**src/rtl/seq_divide_if.sv**
```systemverilog
// Handshake/operand bundle for the sequential restoring divider.
// The master drives the request and operands; the slave (divider) returns results and status.
interface seq_divide_if #(
  parameter int N = 4
);
  logic           start;
  logic           sign;
  logic [2*N-1:0] dividend;
  logic [N-1:0]   divisor;
  logic [N-1:0]   quotient;
  logic [N-1:0]   remainder;
  logic           ready;
  logic           done;
  logic           div_zero;
  logic           overflow;

  modport master (
    output start, sign, dividend, divisor,
    input  quotient, remainder, ready, done, div_zero, overflow
  );

  modport slave (
    input  start, sign, dividend, divisor,
    output quotient, remainder, ready, done, div_zero, overflow
  );
endinterface

```
**src/rtl/seq_divide.sv**
```systemverilog
// Sequential restoring divider: 2N-bit dividend / N-bit divisor, one quotient bit per clock.
// Define SEQ_DIV_SIGNED_EN to honour the sign input; otherwise the divider is purely unsigned.
module seq_divide #(
  parameter int N = 4
) (
  input logic         clk,
  input logic         rst_n,
  seq_divide_if.slave bus
);
  localparam int CW = $clog2(N + 1);

  typedef enum logic [1:0] {IDLE, CALC, DONE} state_t;

  state_t         state;
  logic [N:0]     rem;
  logic [N-1:0]   lo_sh;
  logic [N-1:0]   dvs_mag;
  logic [N-1:0]   q;
  logic [N-1:0]   raw_lo;
  logic [CW-1:0]  cnt;

  logic [2*N-1:0] dvd_abs;
  logic [N-1:0]   dvs_abs;
  logic           early_dz;
  logic           early_ov;

  logic [N:0]     sh;
  logic [N:0]     diff;
  logic           ge;
  logic [N:0]     rem_nx;

  logic [N-1:0]   q_out;
  logic [N-1:0]   r_out;
  logic           sig_ovf;

  // rem never exceeds the divisor magnitude, so its top bit only exists as trial headroom
  logic           unused_rem_msb;
  assign unused_rem_msb = rem[N];

`ifdef SEQ_DIV_SIGNED_EN
  logic neg_q;
  logic neg_r;

  // Magnitude of a 2N-bit operand, formed in 2N+1 bits so the most-negative value does not wrap
  function automatic logic [2*N-1:0] mag_wide(input logic [2*N-1:0] v, input logic s);
    logic signed [2*N:0] ext;
    ext = $signed({s & v[2*N-1], v});
    return ext[2*N] ? (2*N)'(-ext) : v;
  endfunction

  function automatic logic [N-1:0] mag_narrow(input logic [N-1:0] v, input logic s);
    logic signed [N:0] ext;
    ext = $signed({s & v[N-1], v});
    return ext[N] ? N'(-ext) : v;
  endfunction

  function automatic logic [N-1:0] neg_cond(input logic [N-1:0] v, input logic n);
    return n ? ('0 - v) : v;
  endfunction

  always_comb begin
    dvd_abs = mag_wide(bus.dividend, bus.sign);
    dvs_abs = mag_narrow(bus.divisor, bus.sign);
    q_out   = neg_cond(q, neg_q);
    r_out   = neg_cond(rem[N-1:0], neg_r);
    // Negative results may reach -2^(N-1); positive ones stop at 2^(N-1)-1
    sig_ovf = q[N-1] & (~neg_q | (|q[N-2:0]));
  end
`else
  logic unused_sign;
  assign unused_sign = bus.sign;

  always_comb begin
    dvd_abs = bus.dividend;
    dvs_abs = bus.divisor;
    q_out   = q;
    r_out   = rem[N-1:0];
    sig_ovf = 1'b0;
  end
`endif

  always_comb begin
    early_dz = (bus.divisor == '0);
    early_ov = ~early_dz && (dvd_abs[2*N-1:N] >= dvs_abs);
    sh       = {rem[N-1:0], lo_sh[N-1]};
    ge       = (sh >= {1'b0, dvs_mag});
    diff     = sh - {1'b0, dvs_mag};
    rem_nx   = ge ? diff : sh;
  end

  always_ff @(posedge clk or negedge rst_n) begin
    if (!rst_n) begin
      state         <= IDLE;
      bus.ready     <= 1'b1;
      bus.done      <= 1'b0;
      bus.quotient  <= '0;
      bus.remainder <= '0;
      bus.div_zero  <= 1'b0;
      bus.overflow  <= 1'b0;
      rem           <= '0;
      lo_sh         <= '0;
      dvs_mag       <= '0;
      q             <= '0;
      raw_lo        <= '0;
      cnt           <= '0;
`ifdef SEQ_DIV_SIGNED_EN
      neg_q         <= 1'b0;
      neg_r         <= 1'b0;
`endif
    end else begin
      case (state)
        IDLE: begin
          bus.done <= 1'b0;
          if (bus.start) begin
            state        <= CALC;
            bus.ready    <= 1'b0;
            rem          <= {1'b0, dvd_abs[2*N-1:N]};
            lo_sh        <= dvd_abs[N-1:0];
            dvs_mag      <= dvs_abs;
            q            <= '0;
            raw_lo       <= bus.dividend[N-1:0];
            cnt          <= '0;
            bus.div_zero <= early_dz;
            bus.overflow <= early_ov;
`ifdef SEQ_DIV_SIGNED_EN
            neg_q        <= bus.sign & (bus.dividend[2*N-1] ^ bus.divisor[N-1]);
            neg_r        <= bus.sign & bus.dividend[2*N-1];
`endif
          end
        end
        CALC: begin
          if (bus.div_zero || bus.overflow) begin
            // Early exit: saturated quotient, raw low dividend as remainder
            state         <= DONE;
            bus.done      <= 1'b1;
            bus.quotient  <= '1;
            bus.remainder <= raw_lo;
          end else if (cnt == CW'(N)) begin
            state         <= DONE;
            bus.done      <= 1'b1;
            bus.quotient  <= q_out;
            bus.remainder <= r_out;
            bus.overflow  <= sig_ovf;
          end else begin
            rem   <= rem_nx;
            lo_sh <= {lo_sh[N-2:0], 1'b0};
            q     <= {q[N-2:0], ge};
            cnt   <= cnt + CW'(1);
          end
        end
        DONE: begin
          state     <= IDLE;
          bus.done  <= 1'b0;
          bus.ready <= 1'b1;
        end
        default: begin
          state     <= IDLE;
          bus.done  <= 1'b0;
          bus.ready <= 1'b1;
        end
      endcase
    end
  end
endmodule

```
**src/flat_wrapper.sv**
```systemverilog
// flat-port wrapper written by rule: the top's interface ports become plain ports
module seq_divide_flat 
#(
  parameter int N = 4
)
  (clk, rst_n, bus_start, bus_sign, bus_dividend, bus_divisor, bus_quotient, bus_remainder, bus_ready, bus_done, bus_div_zero, bus_overflow);
  seq_divide_if #(.N(N)) bus_i ();
  input logic clk;
  input logic rst_n;
  input wire logic [$bits(bus_i.start)-1:0] bus_start;
  input wire logic [$bits(bus_i.sign)-1:0] bus_sign;
  input wire logic [$bits(bus_i.dividend)-1:0] bus_dividend;
  input wire logic [$bits(bus_i.divisor)-1:0] bus_divisor;
  output wire logic [$bits(bus_i.quotient)-1:0] bus_quotient;
  output wire logic [$bits(bus_i.remainder)-1:0] bus_remainder;
  output wire logic [$bits(bus_i.ready)-1:0] bus_ready;
  output wire logic [$bits(bus_i.done)-1:0] bus_done;
  output wire logic [$bits(bus_i.div_zero)-1:0] bus_div_zero;
  output wire logic [$bits(bus_i.overflow)-1:0] bus_overflow;
  assign bus_i.start = bus_start;
  assign bus_i.sign = bus_sign;
  assign bus_i.dividend = bus_dividend;
  assign bus_i.divisor = bus_divisor;
  assign bus_quotient = bus_i.quotient;
  assign bus_remainder = bus_i.remainder;
  assign bus_ready = bus_i.ready;
  assign bus_done = bus_i.done;
  assign bus_div_zero = bus_i.div_zero;
  assign bus_overflow = bus_i.overflow;
  seq_divide #(.N(N)) u_core (.clk(clk), .rst_n(rst_n), .bus(bus_i));
endmodule
```
**config.mk**
```make
export PLATFORM = asap7
export DESIGN_NAME = seq_divide_flat
export DESIGN_NICKNAME = d
export VERILOG_FILES = /design/src/rtl/seq_divide_if.sv /design/src/rtl/seq_divide.sv /design/src/flat_wrapper.sv
export SDC_FILE = /design/constraint.sdc
export NUM_CORES = 1
export LEC_CHECK = 0
export BUFFER_PORTS_ARGS = -buffer_cell BUFx3_ASAP7_75t_R
export CELL_PAD_IN_SITES_DETAIL_PLACEMENT = 0
export CELL_PAD_IN_SITES_GLOBAL_PLACEMENT = 2
export CORE_MARGIN = 1
export CORE_UTILIZATION = 43
export CORNER = BC
export DETAILED_ROUTE_END_ITERATION = 16
export PLACE_DENSITY_LB_ADDON = 0.3
export SYNTH_ARGS = -nofsm -noshare
export SYNTH_HDL_FRONTEND = slang
export SYNTH_SLANG_ARGS = --single-unit
```
**constraint.sdc**
```tcl
# times in ps, capacitances in fF
create_clock -name clk -period 485 [get_ports clk]
set_input_delay 48.5 -clock clk [delete_from_list [all_inputs] [get_ports clk]]
set_output_delay 48.5 -clock clk [all_outputs]
set_load 2 [all_outputs]
```
# Word-level counts from Yosys, hierarchy flattened
# Cells that the tools add are included.
# Widths: inputs -> output; s select.
[op_classes]
n_addsub = 2
multipliers = 0
div = 0
magnitude_cmp = 2
eq_ne = 7
shift = 0
muxes = 34
bitwise_logic = 2
n_reduce_logical = 12
[ops]
columns = ["cell", "count"]
rows = [
  ["$mux 4", 14],
  ["$pmux 4 s2", 3],
  ["$mux 3", 3],
  ["$reduce_and 2->1", 4],
  ["$reduce_and 4->1", 2],
  ["$mux 1", 7],
  ["$mux 2", 3],
  ["$ne 2x2->1 const B", 3],
  ["$pmux 3 s2", 1],
  ["$ge 5x4->1", 1],
  ["$ge 4x4->1", 1],
  ["$logic_not 4->1", 1],
  ["$pmux 1 s2", 2],
  ["$pmux 2 s2", 1],
  ["$reduce_bool 2->1", 2],
  ["$sub 4x4->4", 1],
  ["$add 3x1->3 const B", 1],
  ["$eq 3x3->1 const B", 1],
  ["$ne 3x1->1 const B", 1],
  ["$eq 2x1->1 const B", 1],
  ["$logic_not 2->1", 1],
  ["$ne 2x1->1 const B", 1],
  ["$not 1->1", 2],
  ["$logic_and 1x1->1", 1],
  ["$logic_or 1x1->1", 1],
]
[word_totals]
reg_bits = 37
latch_bits = 0
ramBits = 0
rom_bits = 0
input_bits = 16
output_inout_bits = 12
wordCells = 72
memories = 0

# Depth between registers and ports, before layout
# Gate-level depths: netlist of the first run.
[logic_depth]
ltp_word = 5
ltp_mapped = 8
depth_no_buf = 7

# Least setup slack after synthesis of the first run
# No wires, ideal clock.
[synth_timing]
kind = "reg-to-reg"
start = "register u_core.bus.overflow (netlist name)"
end = "register u_core.lo_sh[3]"
setup_time_ps = 15.2
arrival_ps = 194.9
required_time_ps = 469.8
setup_slack_ps = 274.9
path_stages_with_launch = 9
path_buffers = 1
synth_period_minus_slack_ps = 210.1
path_cell_list = "DFFASRHQNx1 > NAND2x2 > AOI21x1 > NAND2x2 > AND2x4 > INVx4 > BUFx12f > OA211x2 > AOI21x1"
[synth_between]
elab_chain_len = 3
[synth_rtl]
columns = ["element", "line_no", "text"]
rows = [
  ["$logic_or 1x1->1", "seq_divide.sv:132", "if (bus.div_zero || bus.overflow) begin"],
  ["$ne 2x2->1 (no line)", "--", ""],
  ["$reduce_and 4->1 (no line)", "--", ""],
  ["end signal, assigned", "seq_divide.sv:118", "lo_sh <= dvd_abs[N-1:0];"],
  ["end signal, assigned", "seq_divide.sv:146", "lo_sh <= {lo_sh[N-2:0], 1'b0};"],
  ["end, declared", "seq_divide.sv:16", "logic [N-1:0] lo_sh;"],
]
# No other way between the ends.
# A chain may end at the register's enable or synchronous reset.

# Final worst setup path of the first run
[layout_timing]
start = "register u_core.bus.div_zero (netlist name)"
end = "register u_core.lo_sh[1]"
[layout_between]
elab_chain_len = 3
[layout_rtl]
columns = ["element", "line_no"]
rows = [
  ["$logic_or 1x1->1", "seq_divide.sv:132"],
  ["$ne 2x2->1 (no line)", "--"],
  ["$reduce_and 4->1 (no line)", "--"],
]
# No other way between the ends.

==> results of run 1 <==
registers in the layout, indices dropped and copies added, names as in the netlist:
register	cells
u_core.state	2
u_core.bus.ready	1
u_core.bus.quotient	4
u_core.dvs_mag	4
u_core.q	4
u_core.bus.remainder	4
u_core.bus.overflow	1
u_core.rem	4
u_core.raw_lo	4
u_core.cnt	3
u_core.lo_sh	4
u_core.bus.div_zero	1
u_core.bus.done	1
final timing paths:
| path | startpoint | end | slack [ps] | cells after the start |
|---|---|---|---|---|
| min in group clk | bus_dividend[1] | u_core.raw_lo[1] | 18 | 2 |
| worst max-delay path | u_core.bus.div_zero | u_core.lo_sh[1] | 257 | 7 |
| worst min register to register | u_core.lo_sh[0] | u_core.lo_sh[0] | 38 | 1 |
| worst max register to register | u_core.bus.div_zero | u_core.lo_sh[1] | 257 | 7 |
| worst min-delay path | rst_n | u_core.lo_sh[0] | 13 | 1 |
| max in group asynchronous | rst_n | u_core.bus.ready | 422 | 1 |
placed cells by master, fill, tap and decap left out, types with 2 or more instances in the layout:
cell type,instances
AND2x2,9
AND2x4,2
AND3x1,4
AND4x1,2
AO21x1,18
AO221x1,3
AO22x1,4
AOI21x1,8
AOI22x1,5
BUFx2,5
BUFx3,26
DFFASRHQNx1,37
INVx1,28
INVx4,2
NAND2x1,13
NAND2x2,2
NAND3x1,2
NOR2x1,5
OA211x2,8
OA21x2,4
OAI21x1,5
OAI22x1,3
OR2x2,3
OR3x1,2
OR4x1,2
TIEHIx1,37
XNOR2x2,3
layout make-up:
cell class / instances / share of cell area
inverters: 30 / 0.0405
well taps: 58 / 0.0499
tie cells: 37 / 0.0478
clock buffers: 6 / 0.0159
multi-input cells: 112 / 0.360
clock inverters: 2 / 0.00474
flip-flops and latches: 37 / 0.414
repair buffers: 26 / 0.0672
metal layers:
layer | global-route usage | up-vias | part of all wire
M1 | - | 718 | -
M2 | 0.150 | 1078 | 0.40
M3 | 0.133 | 85 | 0.49
M4 | 0.0260 | 24 | 0.074
M5 | 0.0203 | 0 | 0.033
M6 | 0 | 0 | 0
M7 | 0 | - | 0
logic make-up after synthesis:
family                   count (synthesis)  share of synthesized area
XOR/XNOR                                 3                     0.0171
other                                    1                    0.00155
adder cells (fa/ha/maj)                  2                     0.0119
AND/OR/NAND/NOR                         48                      0.166
AO/OA/AOI/OAI                           59                      0.237
buffers and inverters                   35                     0.0688
flip-flops                              37                      0.497
power by group through the flow:
stage	sequential (W)	clock, W	combinational [W]
2_1_floorplan	0.000230	0	0.000312
3_3_place_gp	0.000239	0	0.000343
3_5_place_dp	0.000239	0	0.000345
4_1_cts	0.000235	0.0000681	0.000346
5_1_grt	0.000238	0.0000710	0.000362
6_report	0.000235	0.0000668	0.000345
metrics by stage:
stage	setup slack, ps	instance area [um2]	total power (W)
after detailed placement	264	33.2	0.000584
final	257	33.9	0.000646
after CTS	259	33.9	0.000649
after global routing	250	33.9	0.000671
after floorplan	275	29.8	0.000542
after global placement	263	33.2	0.000582
==> summary.md, run 1 <==
| Metric | Value |
|---|---|
| Outcome | completed |
| Post-CTS Setup Bufs | 0 |
| Primary flip-flop cell chosen by synthesis mapping | DFFASRHQNx1 |
| Max-slew headroom | 0.674 |
| Worst path required time | 511 ps |
| Multi-input logic area | 12.2 um2 |
| DR vias | 1905 |
| Worst-skew pair later-pin latency | 41 ps |
| IO Count | 28 |
| Pre-antenna DRT Iters | 3 |
| Share of layout cells above drive strength 1 | 0.272 |
| GRT Util Overall | 0.0671 |
| TritonCTS Buffers | 5 |
| Reg area | 14.0 um2 |
| Routed WL | 512 um |
| Post-route ant nets | 0 |
| Hold Path Class | input pin to async pin |
| Worst-path cell chain | NAND2x2 > AOI21x1 > NAND2x2 > AND2x4 > INVx4 > OA211x2 > AOI21x1 |
| Layout area overhead | 20.1% |
| Synth cell types | 34 |
| Power share of the clock group | 0.103 |
| CTS tree | done |
| Combinational Power Share | 0.533 |
| Tmin final | 228 ps |
| Crit Path Category | flop to flop |
| Fmax | 4380 MHz |
| Sequential Power Share | 0.363 |
| Net Sw Power | 0.000274 W |
| Crit path arrival time | 254 ps |
| Area leader, netlist | DFFASRHQNx1 |
| Remaining global-route overflow | 0 |
| Worst hold slack | 13.0 ps |
| Filler cells | 344 |
| Hold Vio Cnt, Final | 0 |
| FFs w/ async S/R, synth | 1.00 |
| Wl on M2 | 203 um |
| Crit end category | flop |
| Power per Cell Area | 19100 nW/um2 |
| Global-route wire length before repair | 856 um |
| Initial Utilization | 0.448 |
| RSZ-0062 raised after global routing | no |
| Sequential share of the synthesized area | 0.497 |
| Pin count of the biggest net entering global routing | 38 |
| Post-DR vias/cell | 6.19 |
| Nets@finish | 266 |
| Startpoint types | flop |
| Vias in the first global route | 1819 |
| Synth Instances | 185 |
| Final setup TNS | 0 ps |
| Post_cts resized | 0 |
| Dpl hpwl | 383 um |
| Clk slew on worst S/H paths | 27 ps |
| Avg Cell Area, Syn | 0.152 um2 |
| Internal power | 0.000373 W |
| Clock net sink count | 37 |
| Max Root-Sink Buffers | 2 |
| Post-Syn Area | 28.2 um2 |
| Synthesized flop and latch total | 37 |
| Worst-Margin Slew | 104 ps |
| Dpl cells | 300 |
| Die footprint | 102 um2 |
| DR iter-0 viols | 43 |
| VDD IR-drop max | 3.19 mV |
| Sw frac | 0.424 |
| Leakage | 16.0 nW |
| CP peak stage delay | 56 ps |
| Wire length per cell | 1.66 um |
| Worst-path fanout max | 14 |
| Most frequent cell after synthesis | DFFASRHQNx1 |
| Finished Layout Cells | 308 |
| Final Max Tran Viols | 0 |
| Crit path max-delay family | simple AND/OR/NAND/NOR gates |
| Yosys warning count | 1 |
| Slowest-stage cell, CP | DFFASRHQNx1 |
| Post-CTS Hold Fix Bufs | 0 |
| Final core area utilization | 0.538 |
| Die H | 10.1 um |
| Final Wtd Congestion | 0.538 |
| Fin crit share | 0.470 |
| Fin Clk Skew | 4.93 ps |
| Final setup vio count | 0 |
| CTS Root Cell | BUFx2 |
| Number of H-tree levels | 2 |
| Ranking of synthesized cells by area | DFFASRHQNx1, AO21x1, INVx1 |
| Diodes inserted | 0 |
| Remaining DRCs | 0 |
| M3 wire len | 253 um |
| Core ar. | 63.0 um2 |
| I/O Buffers | 26 |
| M4 routed WL | 38 um |
| Row cnt | 29 |
| Die width | 10.1 um |
| # Max-Cap Violations | 0 |
| Area share of the largest cell type after synthesis | 0.497 |
| Buf/Inv on CP | 1 |
| Top post-synthesis cells by count | DFFASRHQNx1, INVx1, AO21x1, NAND2x1, AND2x2 |
(Power assumes the default switching activity.)
==> run 2, diff against run 1 <==
--- a/config.mk
+++ b/config.mk
@@ -9,7 +9,7 @@
 export CELL_PAD_IN_SITES_DETAIL_PLACEMENT = 0
 export CELL_PAD_IN_SITES_GLOBAL_PLACEMENT = 2
 export CORE_MARGIN = 1
-export CORE_UTILIZATION = 43
+export CORE_UTILIZATION = 40
 export CORNER = BC
 export DETAILED_ROUTE_END_ITERATION = 16
 export PLACE_DENSITY_LB_ADDON = 0.3
==> constraint.sdc (replaced) <==
# times in ps, capacitances in fF
create_clock -name clk -period 230 [get_ports clk]
set_input_delay 23 -clock clk [delete_from_list [all_inputs] [get_ports clk]]
set_output_delay 23 -clock clk [all_outputs]
set_load 2 [all_outputs]
==> summary.md, run 2 (synthesis gave the netlist of run 1 again) <==
| Metric | Value |
|---|---|
| Outcome | completed |
| Die footprint | 108 um2 (+6.0%) |
| RSZ-0062 raised after global routing | no |
| Crit end category | flop |
| Slowest-stage cell, CP | DFFASRHQNx1 |
| Power share of the clock group | 0.111 (+0.008) |
| Dpl hpwl | 394 um (+2.8%) |
| Cell Area, Placed | 33.8 um2 (+1.8%) |
| Number of H-tree levels | 2 (unchanged) |
| Clock net sink count | 37 (unchanged) |
| Net Sw Power | 0.000591 W (+120%) |
| Worst-Margin Slew | 84.5 ps (-19.9 ps) |
| Die width | 10.4 um (+3.0%) |
| DP Worst Slack | 36.4 ps (-228 ps) |
| Die H | 10.4 um (+3.0%) |
| Final setup TNS | 0 ps (unchanged) |
| TritonCTS Buffers | 5 (unchanged) |
| Crit Path Category | flop to flop |
| Pin count of the biggest net entering global routing | 38 (unchanged) |
| Power per Cell Area | 40400 nW/um2 (+110%) |
| Fin Clk Skew | 4.10 ps (-0.829 ps) |
| Leakage | 16.9 nW (+5.3%) |
| Max-slew headroom | 0.736 (+0.0621) |
| Fmax | 5090 MHz (+16%) |
| Vias in the first global route | 1887 (+3.7%) |
| Most frequent cells in the layout | DFFASRHQNx1, TIEHIx1, BUFx3 |
| Initial Utilization | 0.416 (-0.0317) |
| Remaining global-route overflow | 0 (unchanged) |
| CTS tree | done |
| CP peak stage delay | 52 ps (-4 ps) |
| Final setup vio count | 0 (unchanged) |
| IO Count | 28 (unchanged) |
| VDD IR-drop max | 7.78 mV (+140%) |
| Worst-skew pair later-pin latency | 40 ps (about the same) |
| CP Launch Point | u_core.state[0] |
| Diodes inserted | 0 (unchanged) |
| I/O Buffers | 26 (unchanged) |
| Post_cts resized | 0 (unchanged) |
| GRT Util Overall | 0.0636 (-0.00345) |
| Post-route ant nets | 0 (unchanged) |
| Pre-antenna DRT Iters | 4 (+1) |
| Combinational Power Share | 0.542 (+0.009) |
| Clk slew on worst S/H paths | 28 ps (about the same) |
| Max Root-Sink Buffers | 2 (unchanged) |
| Share of layout cells above drive strength 1 | 0.303 (+0.0307) |
| Crit path arrival time | 224 ps (-30 ps) |
| Row cnt | 30 (+3.4%) |
| Hold Path Class | input pin to async pin |
| DR iter-0 viols | 28 (-35%) |
| Worst-path cell chain | INVx1 > AND2x4 > NAND2x2 > AND2x4 > INVx4 > OA211x2 > AOI21x1 |
| # Max-Cap Violations | 0 (unchanged) |
| Final core area utilization | 0.515 (-0.0228) |
| Sequential Power Share | 0.347 (-0.016) |
| Post-DR vias/cell | 6.06 (-2.0%) |
| Overall Power | 0.00141 W (+120%) |
| Post-CTS Setup Bufs | 0 (unchanged) |
| Nets@finish | 277 (+4.1%) |
| Worst path required time | 258 ps (-254 ps) |
| Layout area overhead | 23.8% |
| Wire length per cell | 1.63 um (-2.0%) |
| Fin worst setup slack | 33.5 ps (-223 ps) |
| Worst-path fanout max | 14 (unchanged) |
| Final Max Tran Viols | 0 (unchanged) |
| M4 routed WL | 33 um (-13%) |
| DR vias | 1946 (+2.2%) |
| Cell area after layout | 34.9 um2 (+3.1%) |
| Remaining DRCs | 0 (unchanged) |
| Final Wtd Congestion | 0.527 (-2.0%) |
| Worst R2R Start | u_core.state[0] |
| Internal power | 0.000820 W (+120%) |
| CP dominant cell by count | AND2x4 |
| Buf/Inv on CP | 2 (+1) |
| Wl on M2 | 206 um (+1.5%) |
| Global-route wire length before repair | 889 um (+3.9%) |
| Core ar. | 67.8 um2 (+7.6%) |
| Routed WL | 523 um (+2.1%) |
| M3 wire len | 260 um (+2.8%) |
| Fin crit share | 0.855 (+0.384) |
| CTS Root Cell | BUFx2 |
| Sw frac | 0.419 (-0.00480) |
| Crit path max-delay family | simple AND/OR/NAND/NOR gates |
| Startpoint types | flop |
| Tmin final | 197 ps (-31.5 ps) |
| Hold Vio Cnt, Final | 0 (unchanged) |
==> run 2: cell count changes in the layout (fill, tap and decap cells not counted), sizes merged <==
cell | previous run | this run
BUF | 32 | 43
==> run 2: layout make-up <==
cell class,count,area (um2)
Timing Repair Buffer,37,3.16
Inverter,30,1.37
Tie cell,37,1.62
Tap cell,60,1.75
Fill cell,387,32.9
Multi-Input combinational cell,112,12.2
Clock buffer,6,0.598
Clock inverter,2,0.190
Sequential cell,37,14.0
==> run 2: power groups by stage <==
stage | Combinational [W] | Sequential [W] | Clock (W)
2_1_floorplan | 0.000659 | 0.000484 | 0
3_3_place_gp | 0.000760 | 0.000497 | 0
3_5_place_dp | 0.000763 | 0.000498 | 0
4_1_cts | 0.000767 | 0.000490 | 0.000159
5_1_grt | 0.000801 | 0.000498 | 0.000166
6_report | 0.000764 | 0.000489 | 0.000157
==> run 2: final timing paths <==
kind	cells past startpoint	slack, ps	to
max in group asynchronous	2	191	u_core.bus.ready
max reg2reg	7	33	u_core.lo_sh[3]
min	2	0.2	u_core.lo_sh[0]
min in group clk	3	4	u_core.raw_lo[3]
min reg2reg	1	38	u_core.lo_sh[0]
max	7	33	u_core.lo_sh[3]
==> run 2: what timing repair did <==
action,4_1_cts,5_1_grt
hold buffers,5,0
endpoints found under the hold margin,41,0
setup endpoints to repair,0,0
==> run 2: per-layer routing <==
metal | share of wire | vias up | track usage
M7 | 0 | - | 0
M6 | 0 | 0 | 0
M5 | 0.042 | 0 | 0.0234
M4 | 0.063 | 26 | 0.0211
M3 | 0.50 | 87 | 0.123
M2 | 0.39 | 1094 | 0.145
M1 | - | 739 | -
==> run 2: per-stage QoR <==
step,hold slack (ps),instances
4_1_cts,1.03,321
6_report,0.195,321
5_1_grt,1.00,321
3_3_place_gp,36.6,308
3_5_place_dp,36.6,308
2_1_floorplan,-2.79,221
==> run 2: worst register-to-register path: stages, from the launching register on <==
cell,delay (ps)
DFFASRHQNx1,52
INVx1,16
AND2x4,24
NAND2x2,13
AND2x4,22
INVx4,16
OA211x2,32
AOI21x1,9
==> run 3, diff against run 2 <==
--- a/config.mk
+++ b/config.mk
@@ -6,10 +6,7 @@
 export NUM_CORES = 1
 export LEC_CHECK = 0
 export BUFFER_PORTS_ARGS = -buffer_cell BUFx3_ASAP7_75t_R
-export CELL_PAD_IN_SITES_DETAIL_PLACEMENT = 0
-export CELL_PAD_IN_SITES_GLOBAL_PLACEMENT = 2
-export CORE_MARGIN = 1
-export CORE_UTILIZATION = 40
+export CORE_UTILIZATION = 58
 export CORNER = BC
 export DETAILED_ROUTE_END_ITERATION = 16
 export PLACE_DENSITY_LB_ADDON = 0.3
==> summary.md, run 3 (synthesis gave the netlist of run 1 again) <==
| Metric | Value |
|---|---|
| Worst-skew pair later-pin latency | 39 ps (about the same) |
| Worst Reg-to-Reg Cells | 6 (-1) |
| WP depth | 6 (-1) |
| Worst-path cell chain | AND2x4 > NAND2x2 > AND2x4 > INVx4 > OA211x2 > AOI21x1 |
| Fin Clk Skew | 3.43 ps (-0.671 ps) |
| DR vias | 1966 (+1.0%) |
| Die width | 8.97 um (-14%) |
| TritonCTS Buffers | 5 (unchanged) |
| Remaining global-route overflow | 0 (unchanged) |
| Clock net sink count | 37 (unchanged) |
| Hold Vio Cnt, Final | 0 (unchanged) |
| Final core area utilization | 0.736 (+0.221) |
| CTS tree | done |
| Vias in the first global route | 1859 (-1.5%) |
| GRT Util Overall | 0.0825 (+0.0188) |
| Fmax | 4990 MHz (-1.9%) |
| Remaining DRCs | 0 (unchanged) |
| Final Wtd Congestion | 0.512 (-2.9%) |
| Final setup TNS | 0 ps (unchanged) |
| Startpoint types | flop |
| Die footprint | 80.5 um2 (-26%) |
| Post-DR vias/cell | 6.34 (+4.6%) |
| Number of H-tree levels | 2 (unchanged) |
| IO Count | 28 (unchanged) |
| Dpl hpwl | 377 um (-4.2%) |
| Wire length per cell | 1.58 um (-3.2%) |
| Pre-antenna DRT Iters | 2 (-2) |
| Pin count of the biggest net entering global routing | 38 (unchanged) |
| Core ar. | 46.7 um2 (-31%) |
| Final setup vio count | 0 (unchanged) |
| Filler cells | 250 (-35%) |
| Crit path arrival time | 227 ps (+3 ps) |
| Initial Utilization | 0.604 (+0.188) |
| Hold Path Class | input pin to async pin |
| Die H | 8.97 um (-14%) |
| DR iter-0 viols | 40 (+43%) |
| I/O Buffers | 26 (unchanged) |
| Worst path required time | 257 ps (about the same) |
| Diodes inserted | 0 (unchanged) |
| CP dominant cell by count | AND2x4 |
| Post-route ant nets | 0 (unchanged) |
| Layout area overhead | 21.8% |
| Worst-Margin Slew | 86.0 ps (+1.46 ps) |
| Row cnt | 25 (-17%) |
| Outcome | completed |
| Leakage | 16.5 nW (-1.9%) |
| Nets@finish | 276 (-0.36%) |
| Max Root-Sink Buffers | 2 (unchanged) |
| Max-slew headroom | 0.731 (-0.00455) |
| Global-route wire length before repair | 817 um (-8.1%) |
| Most frequent cells in the layout | DFFASRHQNx1, TIEHIx1, BUFx3 |
| CP peak stage delay | 65 ps (+13 ps) |
| Routed WL | 489 um (-6.5%) |
| Slowest-stage cell, CP | DFFASRHQNx1 |
| # Max-Cap Violations | 0 (unchanged) |
| Post_cts resized | 0 (unchanged) |
| Tmin final | 200 ps (+3.83 ps) |
| Clk slew on worst S/H paths | 27 ps (about the same) |
| Buf/Inv on CP | 1 (-1) |
| Crit path max-delay family | flip-flops |
| Crit Path Category | flop to flop |
| Fin crit share | 0.871 (+0.0166) |
| Final Max Tran Viols | 0 (unchanged) |
| CTS Root Cell | BUFx2 |
| VDD IR-drop max | 8.89 mV (+14%) |
| RSZ-0062 raised after global routing | no |
| Share of layout cells above drive strength 1 | 0.300 (-0.00268) |
| Power per Cell Area | 40000 nW/um2 (-0.93%) |
| Worst-path fanout max | 14 (unchanged) |
| Crit end category | flop |
## run 3: cell types whose count changed in the layout (fill, tap and decap cells not counted)
cell / before / now
BUFx3: 32 / 31
BUFx2: 10 / 11
BUFx12: 1 / 0
INVx4: 2 / 1
INVx3: 0 / 1
## run 3: stage by stage
step	setup WS [ps]	power [W]	cell area [um2]	std cells	hold slack, ps
2_1_floorplan	19.9	0.00114	29.8	221	-2.79
3_3_place_gp	38.8	0.00124	33.4	297	36.3
3_5_place_dp	36.2	0.00125	33.4	297	36.5
4_1_cts	32.3	0.00138	34.4	310	1.95
5_1_grt	23.3	0.00143	34.4	310	0.254
6_report	29.6	0.00138	34.4	310	0.426
## run 3: final timing paths
check	from	end	slack, ps
min	rst_n	u_core.lo_sh[0]	0.4
max	u_core.state[1]	u_core.lo_sh[2]	30
min reg2reg	u_core.lo_sh[0]	u_core.lo_sh[0]	38
min in group clk	bus_dividend[2]	u_core.raw_lo[2]	6
max in group asynchronous	rst_n	u_core.bus.ready	189
max reg2reg	u_core.state[1]	u_core.lo_sh[2]	30
## run 3: area by class of cell
cell class | count | area, um2 | area share
flip-flops and latches | 37 | 14.0 | 0.408
multi-input cells | 112 | 12.2 | 0.355
repair buffers | 36 | 3.08 | 0.0896
tie cells | 37 | 1.62 | 0.0471
well taps | 50 | 1.46 | 0.0424
inverters | 30 | 1.37 | 0.0399
clock buffers | 6 | 0.437 | 0.0127
clock inverters | 2 | 0.175 | 0.00509
## run 3: worst register-to-register path: cells and delay by family, from the launching register on
kind	cells	stage delay, ps
flops	1	65
buf+inv	1	15
compound gates	2	42
simple gates	3	65
## run 3: repair_timing
| item | CTS | global route |
|---|---|---|
| endpoints found under the hold margin | 41 | 0 |
| hold buffers | 5 | 0 |
| setup buffers | 0 | 0 |
## run 3: routing by layer
layer	share of wire	vias up	track usage	routed length [um]
M4	0.11	24	0.0273	52
M2	0.35	1080	0.181	169
M3	0.50	125	0.165	244
M6	0	0	0	0
M7	0	-	0	0
M5	0.045	0	0.0313	22
M1	-	737	-	-
## run 3: power by group
part	internal (W)	switching, W
Clock	0.0000411	0.0000857
Combinational	0.000361	0.000391
Sequential	0.000389	0.000107
Total	0.000792	0.000584
